### src/rtl/csel_pkg.sv
// Shared constants and helpers for the pipelined carry-select adder.
package csel_pkg;

    localparam int CSEL_WIDTH = 32;
    localparam int CSEL_BLK   = 8;

    function automatic int csel_stages(input int width, input int blk);
        return width / blk;
    endfunction

    function automatic bit csel_cfg_ok(input int width, input int blk);
        return (blk >= 1) && (blk <= width) && ((width % blk) == 0);
    endfunction

endpackage

### src/rtl/csel_slice.sv
// Combinational BLK-bit carry-select slice: both carry-in cases computed, sel picks one.
module csel_slice #(
    parameter int BLK = 8
) (
    input  logic [BLK-1:0] a,
    input  logic [BLK-1:0] b,
    input  logic           sel,
    output logic [BLK-1:0] s,
    output logic           co
);

    logic [BLK-1:0] s0;
    logic [BLK-1:0] s1;
    logic           co0;
    logic           co1;

    always_comb begin
        logic c0;
        logic c1;
        c0 = 1'b0;
        c1 = 1'b1;
        s0 = '0;
        s1 = '0;
        for (int i = 0; i < BLK; i++) begin
            s0[i] = a[i] ^ b[i] ^ c0;
            s1[i] = a[i] ^ b[i] ^ c1;
            c0    = (a[i] & b[i]) | (c0 & (a[i] ^ b[i]));
            c1    = (a[i] & b[i]) | (c1 & (a[i] ^ b[i]));
        end
        co0 = c0;
        co1 = c1;
    end

    assign s  = sel ? s1 : s0;
    assign co = sel ? co1 : co0;

endmodule

### src/rtl/csel_pipe_adder.sv
// Pipelined carry-select adder, one BLK-bit slice per stage, valid/ready on both sides.
// Optional signed-overflow output enabled by defining CSEL_PIPE_OVF_EN.
module csel_pipe_adder
    import csel_pkg::*;
#(
    parameter int WIDTH = CSEL_WIDTH,
    parameter int BLK   = CSEL_BLK
) (
    input  logic             clk,
    input  logic             rst,
    input  logic             in_valid,
    output logic             in_ready,
    input  logic [WIDTH-1:0] a,
    input  logic [WIDTH-1:0] b,
    input  logic             cin,
    output logic             out_valid,
    input  logic             out_ready,
    output logic [WIDTH-1:0] sum,
    output logic             cout
`ifdef CSEL_PIPE_OVF_EN
    ,
    output logic             ovf
`endif
);

    localparam int STAGES = csel_stages(WIDTH, BLK);

    if (!csel_cfg_ok(WIDTH, BLK)) begin : g_bad_cfg
        $error("csel_pipe_adder: WIDTH must be a non-zero multiple of BLK");
    end

    logic [STAGES-1:0] v_reg;
    logic              c_reg   [STAGES];
    logic [WIDTH-1:0]  sum_reg [STAGES];
    logic [WIDTH-1:0]  opa_reg [STAGES];
    logic [WIDTH-1:0]  opb_reg [STAGES];

    logic [STAGES:0]   rdy;
    logic              nxt_v   [STAGES];
    logic [WIDTH-1:0]  nxt_sum [STAGES];
    logic [WIDTH-1:0]  nxt_opa [STAGES];
    logic [WIDTH-1:0]  nxt_opb [STAGES];

    logic [BLK-1:0]    sl_a    [STAGES];
    logic [BLK-1:0]    sl_b    [STAGES];
    logic [BLK-1:0]    sl_s    [STAGES];
    logic              sl_sel  [STAGES];
    logic              sl_co   [STAGES];

    // rdy[k] means stage k may load this cycle; an empty stage anywhere
    // downstream lets everything in front of it advance (bubbles collapse).
    always_comb begin
        rdy         = '0;
        rdy[STAGES] = out_ready;
        for (int k = STAGES - 1; k >= 0; k--) begin
            rdy[k] = !v_reg[k] || rdy[k+1];
        end
    end

    genvar gi;
    for (gi = 0; gi < STAGES; gi++) begin : g_stage
        if (gi == 0) begin : g_first
            assign sl_a[gi]    = a[BLK-1:0];
            assign sl_b[gi]    = b[BLK-1:0];
            assign sl_sel[gi]  = cin;
            assign nxt_v[gi]   = in_valid;
            assign nxt_sum[gi] = WIDTH'(sl_s[gi]);
            assign nxt_opa[gi] = a;
            assign nxt_opb[gi] = b;
        end else begin : g_rest
            assign sl_a[gi]    = opa_reg[gi-1][gi*BLK +: BLK];
            assign sl_b[gi]    = opb_reg[gi-1][gi*BLK +: BLK];
            assign sl_sel[gi]  = c_reg[gi-1];
            assign nxt_v[gi]   = v_reg[gi-1];
            // Upper bits of the accumulated sum are always zero, so OR inserts the slice.
            assign nxt_sum[gi] = sum_reg[gi-1] | (WIDTH'(sl_s[gi]) << (gi * BLK));
            assign nxt_opa[gi] = opa_reg[gi-1];
            assign nxt_opb[gi] = opb_reg[gi-1];
        end

        csel_slice #(.BLK(BLK)) u_slice (
            .a   (sl_a[gi]),
            .b   (sl_b[gi]),
            .sel (sl_sel[gi]),
            .s   (sl_s[gi]),
            .co  (sl_co[gi])
        );
    end

    always_ff @(posedge clk) begin
        if (rst) begin
            v_reg <= '0;
            for (int k = 0; k < STAGES; k++) begin
                c_reg[k]   <= 1'b0;
                sum_reg[k] <= '0;
                opa_reg[k] <= '0;
                opb_reg[k] <= '0;
            end
        end else begin
            for (int k = 0; k < STAGES; k++) begin
                if (rdy[k]) begin
                    v_reg[k]   <= nxt_v[k];
                    c_reg[k]   <= sl_co[k];
                    sum_reg[k] <= nxt_sum[k];
                    opa_reg[k] <= nxt_opa[k];
                    opb_reg[k] <= nxt_opb[k];
                end
            end
        end
    end

    assign in_ready  = rdy[0];
    assign out_valid = v_reg[STAGES-1];
    assign sum       = sum_reg[STAGES-1];
    assign cout      = c_reg[STAGES-1];

`ifdef CSEL_PIPE_OVF_EN
    // Original operand MSBs ride along in the operand registers to the last stage.
    assign ovf = v_reg[STAGES-1]
               && (opa_reg[STAGES-1][WIDTH-1] == opb_reg[STAGES-1][WIDTH-1])
               && (sum_reg[STAGES-1][WIDTH-1] != opa_reg[STAGES-1][WIDTH-1]);
`endif

endmodule

### config.mk
export PLATFORM = asap7
export DESIGN_NAME = csel_pipe_adder
export DESIGN_NICKNAME = d
export VERILOG_FILES = /design/src/rtl/csel_pkg.sv /design/src/rtl/csel_slice.sv /design/src/rtl/csel_pipe_adder.sv
export SDC_FILE = /design/constraint.sdc
export NUM_CORES = 1
export LEC_CHECK = 0
export BUFFER_PORTS_ARGS = -buffer_cell BUFx2_ASAP7_75t_R
export CORE_MARGIN = 1
export CORE_UTILIZATION = 24
export CORNER = BC
export CTS_BUF_LIST = BUFx4_ASAP7_75t_R BUFx8_ASAP7_75t_R BUFx16f_ASAP7_75t_R
export CTS_CLUSTER_SIZE = 8
export DETAILED_ROUTE_END_ITERATION = 8
export PLACE_DENSITY = 0.47
export SETUP_SLACK_MARGIN = 10.0
export SYNTH_ARGS = -nofsm -noshare
export SYNTH_HDL_FRONTEND = slang
export SYNTH_SLANG_ARGS = --single-unit
### constraint.sdc
# times in ps, capacitances in fF
create_clock -name clk -period 430 [get_ports clk]
set_clock_uncertainty 5 [all_clocks]
set_input_delay 86 -clock clk [delete_from_list [all_inputs] [get_ports clk]]
set_output_delay 86 -clock clk [all_outputs]
set_load 5 [all_outputs]
==> Yosys cells after proc, flatten, opt, wreduce, memory -nomap -nowiden <==
Memory sizes are Yosys's and may differ from the RTL's.
Cells that the tools add are included.
Widths: inputs -> output; s select.
{ "totals": {"ff_bits": 4, "ram_bits": 388, "out_inout_bits": 35, "elab_cells": 313, "n_memories": 4} }
{ "classes": {"n_mux": 38, "n_bitwise": 259, "n_reduce_logical": 8} }
{ "mem_list": {"columns": ["name", "words", "word_bits", "read_ports", "rd_clocked_by_memory_dff", "write_ports", "line_no", "source"], "rows": [
  ["opa_reg", 4, 32, 3, 0, 4, "csel_pipe_adder.sv:35", "logic [WIDTH-1:0] opa_reg [STAGES];"],
  ["opb_reg", 4, 32, 3, 0, 4, "csel_pipe_adder.sv:36", "logic [WIDTH-1:0] opb_reg [STAGES];"],
  ["sum_reg", 4, 32, 4, 0, 4, "csel_pipe_adder.sv:34", "logic [WIDTH-1:0] sum_reg [STAGES];"],
  ["c_reg", 4, 1, 4, 0, 4, "csel_pipe_adder.sv:33", "logic c_reg [STAGES];"]
]} }
{ "ops": {"columns": ["op", "count"], "rows": [
  ["$mux 32", 12],
  ["$and 1x1->1", 88],
  ["$xor 1x1->1", 88],
  ["$or 1x1->1", 76],
  ["$mux 8", 4],
  ["$or 32x16->32", 1],
  ["$or 32x24->32", 1],
  ["$or 32x32->32", 1],
  ["$mux 1", 22],
  ["$logic_not 1->1", 4],
  ["$logic_or 1x1->1", 4],
  ["$not 1->1", 4]
]} }

==> Longest topological paths before layout <==
Gate-level depths: netlist (run 1).
An unclocked memory read counts as a cell.
{ "logic_depth": {"depth_word": 19, "mapped_depth": 16, "mapped_depth_nobuf": 16} }

==> Modules after synthesis <==
Synthesis (run 1) repeated with hierarchy kept, for this count alone.
{ "unflattened": {"cells_unflattened": 678, "area_unflattened_um2": 100.194} }
{ "by_module_without_submodules": {"columns": ["mod", "n_inst", "cells_each", "area_each_um2", "seq_area_each_um2"], "rows": [
  ["csel_pipe_adder", 1, 582, 90.104, 53.654],
  ["csel_slice", 4, 24, 2.522, 0.000]
]} }

==> Worst setup path after synthesis (run 1) <==
No wires, ideal clock.
{ "synth_timing": {"path_type": "input to register", "from": "in b[0]", "to": "mem sum_reg[0][7] (netlist bit)", "setup_time_ps": 13.2, "arrival_ps": 319.5, "path_slack_ps": 92.4, "stages": 15, "path_buffers": 0, "cell_sequence": "MAJx2 FAx1 INVx1 FAx1 INVx1 FAx1 INVx1 FAx1 INVx1 FAx1 INVx1 FAx1 INVx1 FAx1 OAI22x1"} }
{ "synth_rtl": {"columns": ["item", "line_no", "source"], "rows": [
  ["from (decl)", "csel_pipe_adder.sv:14", "input logic [WIDTH-1:0] b,"],
  ["to (decl)", "csel_pipe_adder.sv:34", null]
]} }

==> summary.md, run 1 <==
| Metric | Value |
|---|---|
| RD Place Congestion | `between 0.5 and 0.6` |
| Total vias in the final route | `about 5500` |
| Final Hold Vio Count | `0` |
| Final Power | `1.55 mW` |
| Vias in the first global route | `5277` |
| Worst-path clk slew | `14 ps` |
| Initial DRC count | `~190` |
| Final-report max-slew violation count | `0` |
| WS Path Type | `reg -> reg` |
| Register area share after synthesis | `a little over half` |
| Post-CTS Resized | `0` |
| Root Driver | `BUFx4` |
| Layout net count | `just under 800` |
| Most frequent cell after synthesis | `DFFHQNx1` |
| Final HPWL DP | `1.41 mm` |
| Prevailing post-synth register cell | `DFFHQNx1` |
| Syn Nets | `700` |
| Final wirelength | `around 1.9 mm` |
| Placed Cells | `between 800 and 900` |
| Area after DPL | `~110 um^2` |
| Syn_area_per_cell | `between 0.15 and 0.2 um^2` |
| Maximum fanout along the worst path | `3` |
| CTS tree | `built` |
| Final Cell Area | `~110 um^2` |
| Fraction of registers with async set/reset | `0%` |
| Netlist cell types | `25` |
| TritonCTS Buffers | `17` |
| Area Growth Syn to Fin | `17.1%` |
| P per Cell Area | `approximately 14000 nW/um^2` |
| Multi-input logic area | `34.3 um^2` |
| FF/Latch Area | `approximately 54 um^2` |
| # DRC | `0` |
| Drt pass-1 iters | `3` |
| Antenna Nets Post-Route | `0` |
| Post-CTS Hold Buffers | `0` |
| Worst-margin pin slew | `190 ps` |
| Critical Path RT | `about 490 ps` |
| Port Buffer Count | `just over 100` |
| Number of I/O pins | `~100` |
| Setup WS pre-CTS | `around 68 ps` |
| CTS sink cnt | `~180` |
| Largest stage delay, worst path | `between 40 and 50 ps` |
| Hold_sp | `b[27]` |
| Biggest area consumer among synthesized cells | `DFFHQNx1` |
| Routed wire per std cell | `roughly 2.2 um` |
| Fill cell count | `around 1700` |
| Slew margin rel. | `~41%` |
| Peak supply drop | `approximately 0.0044 V` |
| Die ar. | `492 um^2` |
| Fmax | `between 2 and 3 GHz` |
| Register bit count reported by yosys | `184` |
| Min Tclk post-route | `~340 ps` |
| Core ar. | `around 400 um^2` |
| Final setup vio count | `0` |
| Setup bufs post-CTS | `0` |
| Worst r2r src | `c_reg[1]` |
| Antenna Cells | `0` |
| Vias per cell | `roughly 6.5` |
| CP Data Arrival Time | `401 ps` |
| Max cap viols | `0` |
| GRT overflow | `0` |
| Largest net degree at the start of global routing | `50` |
| Startpoint types | `flip-flop` |
| YS warnings | `1` |
| CP startpoint | `c_reg[1]` |
| Non-Filler Instances | `851` |
| PnR worst setup slack | `between 80 and 90 ps` |
| Synth Cell Area | `about 98 um^2` |
| Crit-path slowest cell | `DFFHQNx1` |
| Fin crit share | `79.7%` |
| RSZ-0062 raised after global routing | `no` |
| Initial Utilization | `between 20% and 30%` |
| Max reg flops | `80` |
| Mapped Cells | `603` |
| Post-synth top area share | `between 50 and 60%` |
| Die height | `22.2 um` |
| Static leakage | `just over 60 nW` |
| Core Util, Final | `between 20% and 30%` |
| CTS max path bufs | `2` |
| Total track usage | `about 4.9%` |
| WHS | `13.6 ps` |
| H-tree levels | `4` |
| Hold Crit Class | `in -> reg` |
| Share of post-route cells with drive strength above 1 | `roughly a quarter` |
| Global-route wire length before repair | `roughly 3.0 mm` |
| Worst Setup End Kind | `flip-flop` |
| Rows | `between 70 and 80` |
| Die W | `~22 um` |
| TNS Setup | `0 ps` |
| Critical Path, Cell by Cell | `MAJx2 > INVx1 > FAx1 > INVx1 > FAx1 > INVx1 > FAx1 > INVx1 > FAx1 > INVx1 > FAx1 > INVx1 > FAx1 > INVx1 > FAx1 > OAI22x1` |
| Synth cell count leaders | `DFFHQNx1 (184), INVx1 (137), OAI22x1 (132), AO32x1 (48), BUFx2 (31)` |
| Synth top area cells | `DFFHQNx1 (55%), OAI22x1 (20%), INVx1 (6.1%)` |
| Clock Latency Late Sink | `81 ps` |
| Status | `finished, final reports clean` |
## routing by layer
| metal | wire, um | global-route usage (%) | share of wire [%] | vias up |
|---|---|---|---|---|
| M2 | 933 | 12.8 | 49 | 3055 |
| M3 | 791 | 8.16 | 41 | 203 |
| M7 | 0 | 0 | 0 | - |
| M5 | 67 | 1.57 | 3.5 | 0 |
| M4 | 115 | 1.92 | 6.0 | 72 |
| M6 | 0 | 0 | 0 | 0 |
| M1 | - | - | - | 2182 |
## cell usage in the layout (no fill, tap or decap), types with 3 or more instances in the layout
cell type,n
OR3x1,3
BUFx2,103
XNOR2x2,7
BUFx4,3
INVx1,137
FAx1,28
OAI22x1,132
INVx3,4
AO32x1,48
BUFx16f,17
BUFx3,7
DFFHQNx1,184
MAJx2,4
NAND2x2,3
## power by group
group          leakage [nW]  switching (mW)  total (mW)  internal [mW]
Clock                  6.84           0.284       0.718          0.434
Sequential             29.8          0.0296       0.714          0.684
Combinational          24.8          0.0604       0.113         0.0529
## layout make-up
cell class,instances,share of cell area (%)
Sequential cell,184,46.9
Multi-Input combinational cell,237,29.9
Timing Repair Buffer,112,7.35
Clock buffer,22,5.34
Inverter,138,5.29
Tap cell,148,3.77
Clock inverter,10,1.41
## worst max-delay path, delay by kind of cell, from the launching register on
| kind | cells | cell delay [ps] |
|---|---|---|
| compound gates | 1 | 17 |
| fa+ha+maj | 8 | 169 |
| buf+inv | 7 | 87 |
| flops | 1 | 48 |
## cell families (layout without fill, tap and decap cells)
logic type      Yosys count  count (layout)  synth area share (%)
flops                   184             184                  54.9
compound gates          185             185                  26.0
simple gates             12              12                  1.27
xor+xnor                  8               8                  1.31
fa+ha+maj                32              32                  6.39
buf+inv                 182             282                  10.1
## final timing paths
path                                  endpoint  slack [ps]  depth (start not counted)
worst max register to register  sum_reg[2][23]          87                         16
worst max-delay path            sum_reg[2][23]          87                         16
worst min-delay path            opb_reg[0][27]          14                          2
worst min register to register  opa_reg[0][62]          23                          1
No activity file was read; power rests on OpenSTA's default activity.
==> run 2, diff against run 1 <==
==> constraint.sdc (replaced) <==
# times in ps, capacitances in fF
create_clock -name clk -period 340 [get_ports clk]
set_clock_uncertainty 5 [all_clocks]
set_input_delay 68 -clock clk [delete_from_list [all_inputs] [get_ports clk]]
set_output_delay 68 -clock clk [all_outputs]
set_load 5 [all_outputs]
==> run 2 against run 1 <==
Effect of this change: power up 32%; die area unchanged; first-iteration DRC count down 8.6%; clock power up 36%; critical path type unchanged; critical endpoint is now sum_reg[1][15]; worst hold slack worse by 8.4 ps; largest cell class unchanged; sequential power up 26%; largest power group unchanged.
==> summary.md, run 2 (same netlist as run 1, synthesis figures left out) <==
| Metric | Value |
|---|---|
| Status | `finished, final reports clean (unchanged)` |
| Critical Path, Cell by Cell | `MAJx2 > INVx2 > FAx1 > INVx1 > FAx1 > INVx1 > FAx1 > INVx1 > FAx1 > INVx1 > FAx1 > INVx1 > FAx1 > INVx1 > FAx1 > OAI22x1 (was MAJx2 > INVx1 > FAx1 > INVx1 > FAx1 > INVx1 > FAx1 > INVx1 > FAx1 > INVx1 > FAx1 > INVx1 > FAx1 > INVx1 > FAx1 > OAI22x1)` |
| CTS max path bufs | `2 (unchanged)` |
| Worst-margin pin slew | `111 ps (was 190 ps)` |
| H-tree levels | `4 (unchanged)` |
| Crit-path slowest cell | `DFFHQNx1 (unchanged)` |
| TNS Setup | `0 ps (unchanged)` |
| Drt pass-1 iters | `4 (was 3)` |
| Startpoint types | `flip-flop (unchanged)` |
| RSZ-0062 raised after global routing | `yes (was no)` |
| TritonCTS Buffers | `17 (unchanged)` |
| Core Util, Final | `29.9% (was 28.4%)` |
| Fill cell count | `1748 (was 1747)` |
| CP startpoint | `c_reg[0] (was c_reg[1])` |
| Root Driver | `BUFx4 (unchanged)` |
| Comb power frac | `7.9% (was 7.3%)` |
| Final setup vio count | `0 (unchanged)` |
| Fin crit share | `94.7% (was 79.7%)` |
| Sequential power share | `44.2% (was 46.2%)` |
| Rows | `74 (unchanged)` |
| Die ar. | `492 um^2 (unchanged)` |
| Final-report max-slew violation count | `0 (unchanged)` |
| Slew margin rel. | `65.3% (was 40.5%)` |
| Static leakage | `66.5 nW (was 61.5 nW)` |
| Routed wire per std cell | `2.10 um (was 2.24 um)` |
| Final Hold Vio Count | `0 (unchanged)` |
| Antenna Nets Post-Route | `0 (unchanged)` |
| P per Cell Area | `16900 nW/um^2 (was 13500 nW/um^2)` |
| Die W | `22.2 um (unchanged)` |
| Fmax | `3.10 GHz (was 2.92 GHz)` |
| Share of post-route cells with drive strength above 1 | `30.0% (was 23.3%)` |
| Vias in the first global route | `5614 (was 5277)` |
| Most common cell after layout, fill and taps aside | `DFFHQNx1 (unchanged)` |
| Worst Setup End Kind | `flip-flop (unchanged)` |
| Setup bufs post-CTS | `0 (unchanged)` |
| Final HPWL DP | `1.42 mm (was 1.41 mm)` |
| Number of I/O pins | `104 (unchanged)` |
| Port Buffer Count | `103 (unchanged)` |
| WS Path Type | `reg -> reg (unchanged)` |
| CTS tree | `built (unchanged)` |
| Psw | `494 uW (was 374 uW)` |
| Antenna Cells | `0 (unchanged)` |
| Final wirelength | `1.92 mm (was 1.91 mm)` |
| Max reg flops | `80 (unchanged)` |
| RD Place Congestion | `0.512 (was 0.511)` |
| Hold Crit Class | `in -> reg (unchanged)` |
| Maximum fanout along the worst path | `2 (was 3)` |
| Global-route wire length before repair | `3.04 mm (was 3.00 mm)` |
| Initial DRC count | `170 (was 186)` |
| Total vias in the final route | `5690 (was 5512)` |
| Cell repeated most along the worst path | `FAx1` |
| Largest net degree at the start of global routing | `50 (unchanged)` |
| Peak supply drop | `0.00555 V (was 0.00440 V)` |
| Total track usage | `5.01% (was 4.92%)` |
| Clock Latency Late Sink | `80 ps (was 81 ps)` |
| Critical Path RT | `399 ps (was 489 ps)` |
| Layout net count | `851 (was 787)` |
| Hold_sp | `a[4] (was b[27])` |
| GRT overflow | `0 (unchanged)` |
| Worst-path clk slew | `13 ps (was 14 ps)` |
| Area Growth Syn to Fin | `23.3% (was 17.1%)` |
| Min Tclk post-route | `322 ps (was 343 ps)` |
| Worst r2r src | `c_reg[0] (was c_reg[1])` |
| Die height | `22.2 um (unchanged)` |
| CP Data Arrival Time | `381 ps (was 401 ps)` |
| # DRC | `0 (unchanged)` |
| Largest stage delay, worst path | `42 ps (was 48 ps)` |
| Initial Utilization | `24.3% (unchanged)` |
| Switching share of power | `24.2% (about the same)` |
| Most frequent cells in the layout | `DFFHQNx1 (184), BUFx2 (153), INVx1 (135) (was DFFHQNx1 (184), INVx1 (137), OAI22x1 (132))` |
| Core ar. | `402 um^2 (unchanged)` |
| Max cap viols | `0 (unchanged)` |
| Clock share of power | `47.9% (was 46.5%)` |
| Internal power | `1.55 mW (was 1.17 mW)` |
| WHS | `5.16 ps (was 13.6 ps)` |
| Vias per cell | `6.22 (was 6.48)` |
| CTS sink cnt | `184 (unchanged)` |
## run 2: power by group through the flow
stage / clock network, mW / logic, mW / registers (mW)
3_5_place_dp: 0 / 0.150 / 0.927
2_1_floorplan: 0 / 0.110 / 0.923
3_3_place_gp: 0 / 0.150 / 0.927
4_1_cts: 0.995 / 0.163 / 0.903
6_report: 0.977 / 0.161 / 0.902
5_1_grt: 1.02 / 0.170 / 0.904
## run 2: repair_timing
item / in CTS / in global routing
gates resized for setup: 0 / 2
pin swaps: 11 / 10
endpoints found under the setup margin: 3 / 3
hold endpoints to repair: 51 / 0
hold buffers: 50 / 0
## run 2: worst max-delay path, delay by kind of cell (launching register included)
family | cells | cell delay [ps]
buf+inv | 7 | 81
flops | 1 | 42
fa+ha+maj | 8 | 162
compound gates | 1 | 15
## run 2: routing by layer
layer	vias up	routed length [um]	global-route usage (%)
M1	2311	-	-
M2	3121	948	12.7
M3	187	785	8.46
M4	71	107	1.67
M5	0	78	1.95
M6	0	0	0
M7	-	0	0
## run 2: layout make-up
| cell class | count | area (um^2) | share of cell area (%) |
|---|---|---|---|
| Clock inverter | 10 | 1.88 | 1.56 |
| Tap cell | 148 | 4.32 | 3.58 |
| Multi-Input combinational cell | 237 | 34.3 | 28.5 |
| Sequential cell | 184 | 53.7 | 44.6 |
| Timing Repair Buffer | 176 | 13.5 | 11.2 |
| Inverter | 138 | 6.08 | 5.05 |
| Clock buffer | 22 | 6.69 | 5.56 |
## run 2: worst paths after layout
path               endpoint  slack (ps)  cells after the start
max          sum_reg[1][15]          18                     16
min           sum_reg[0][4]           5                      3
max reg2reg  sum_reg[1][15]          18                     16
min reg2reg  opa_reg[0][62]          25                      1
## run 2: metrics by stage
stage                     cell area [um^2]  power, mW  cells  setup slack, ps
final                                  120       2.04    915             17.9
after global routing                   120       2.10    915            -3.55
after CTS                              120       2.06    915             10.2
after detailed placement               108       1.08    833            -2.09
after global placement                 108       1.08    833            -1.16
after floorplan                       97.7       1.03    603             20.4
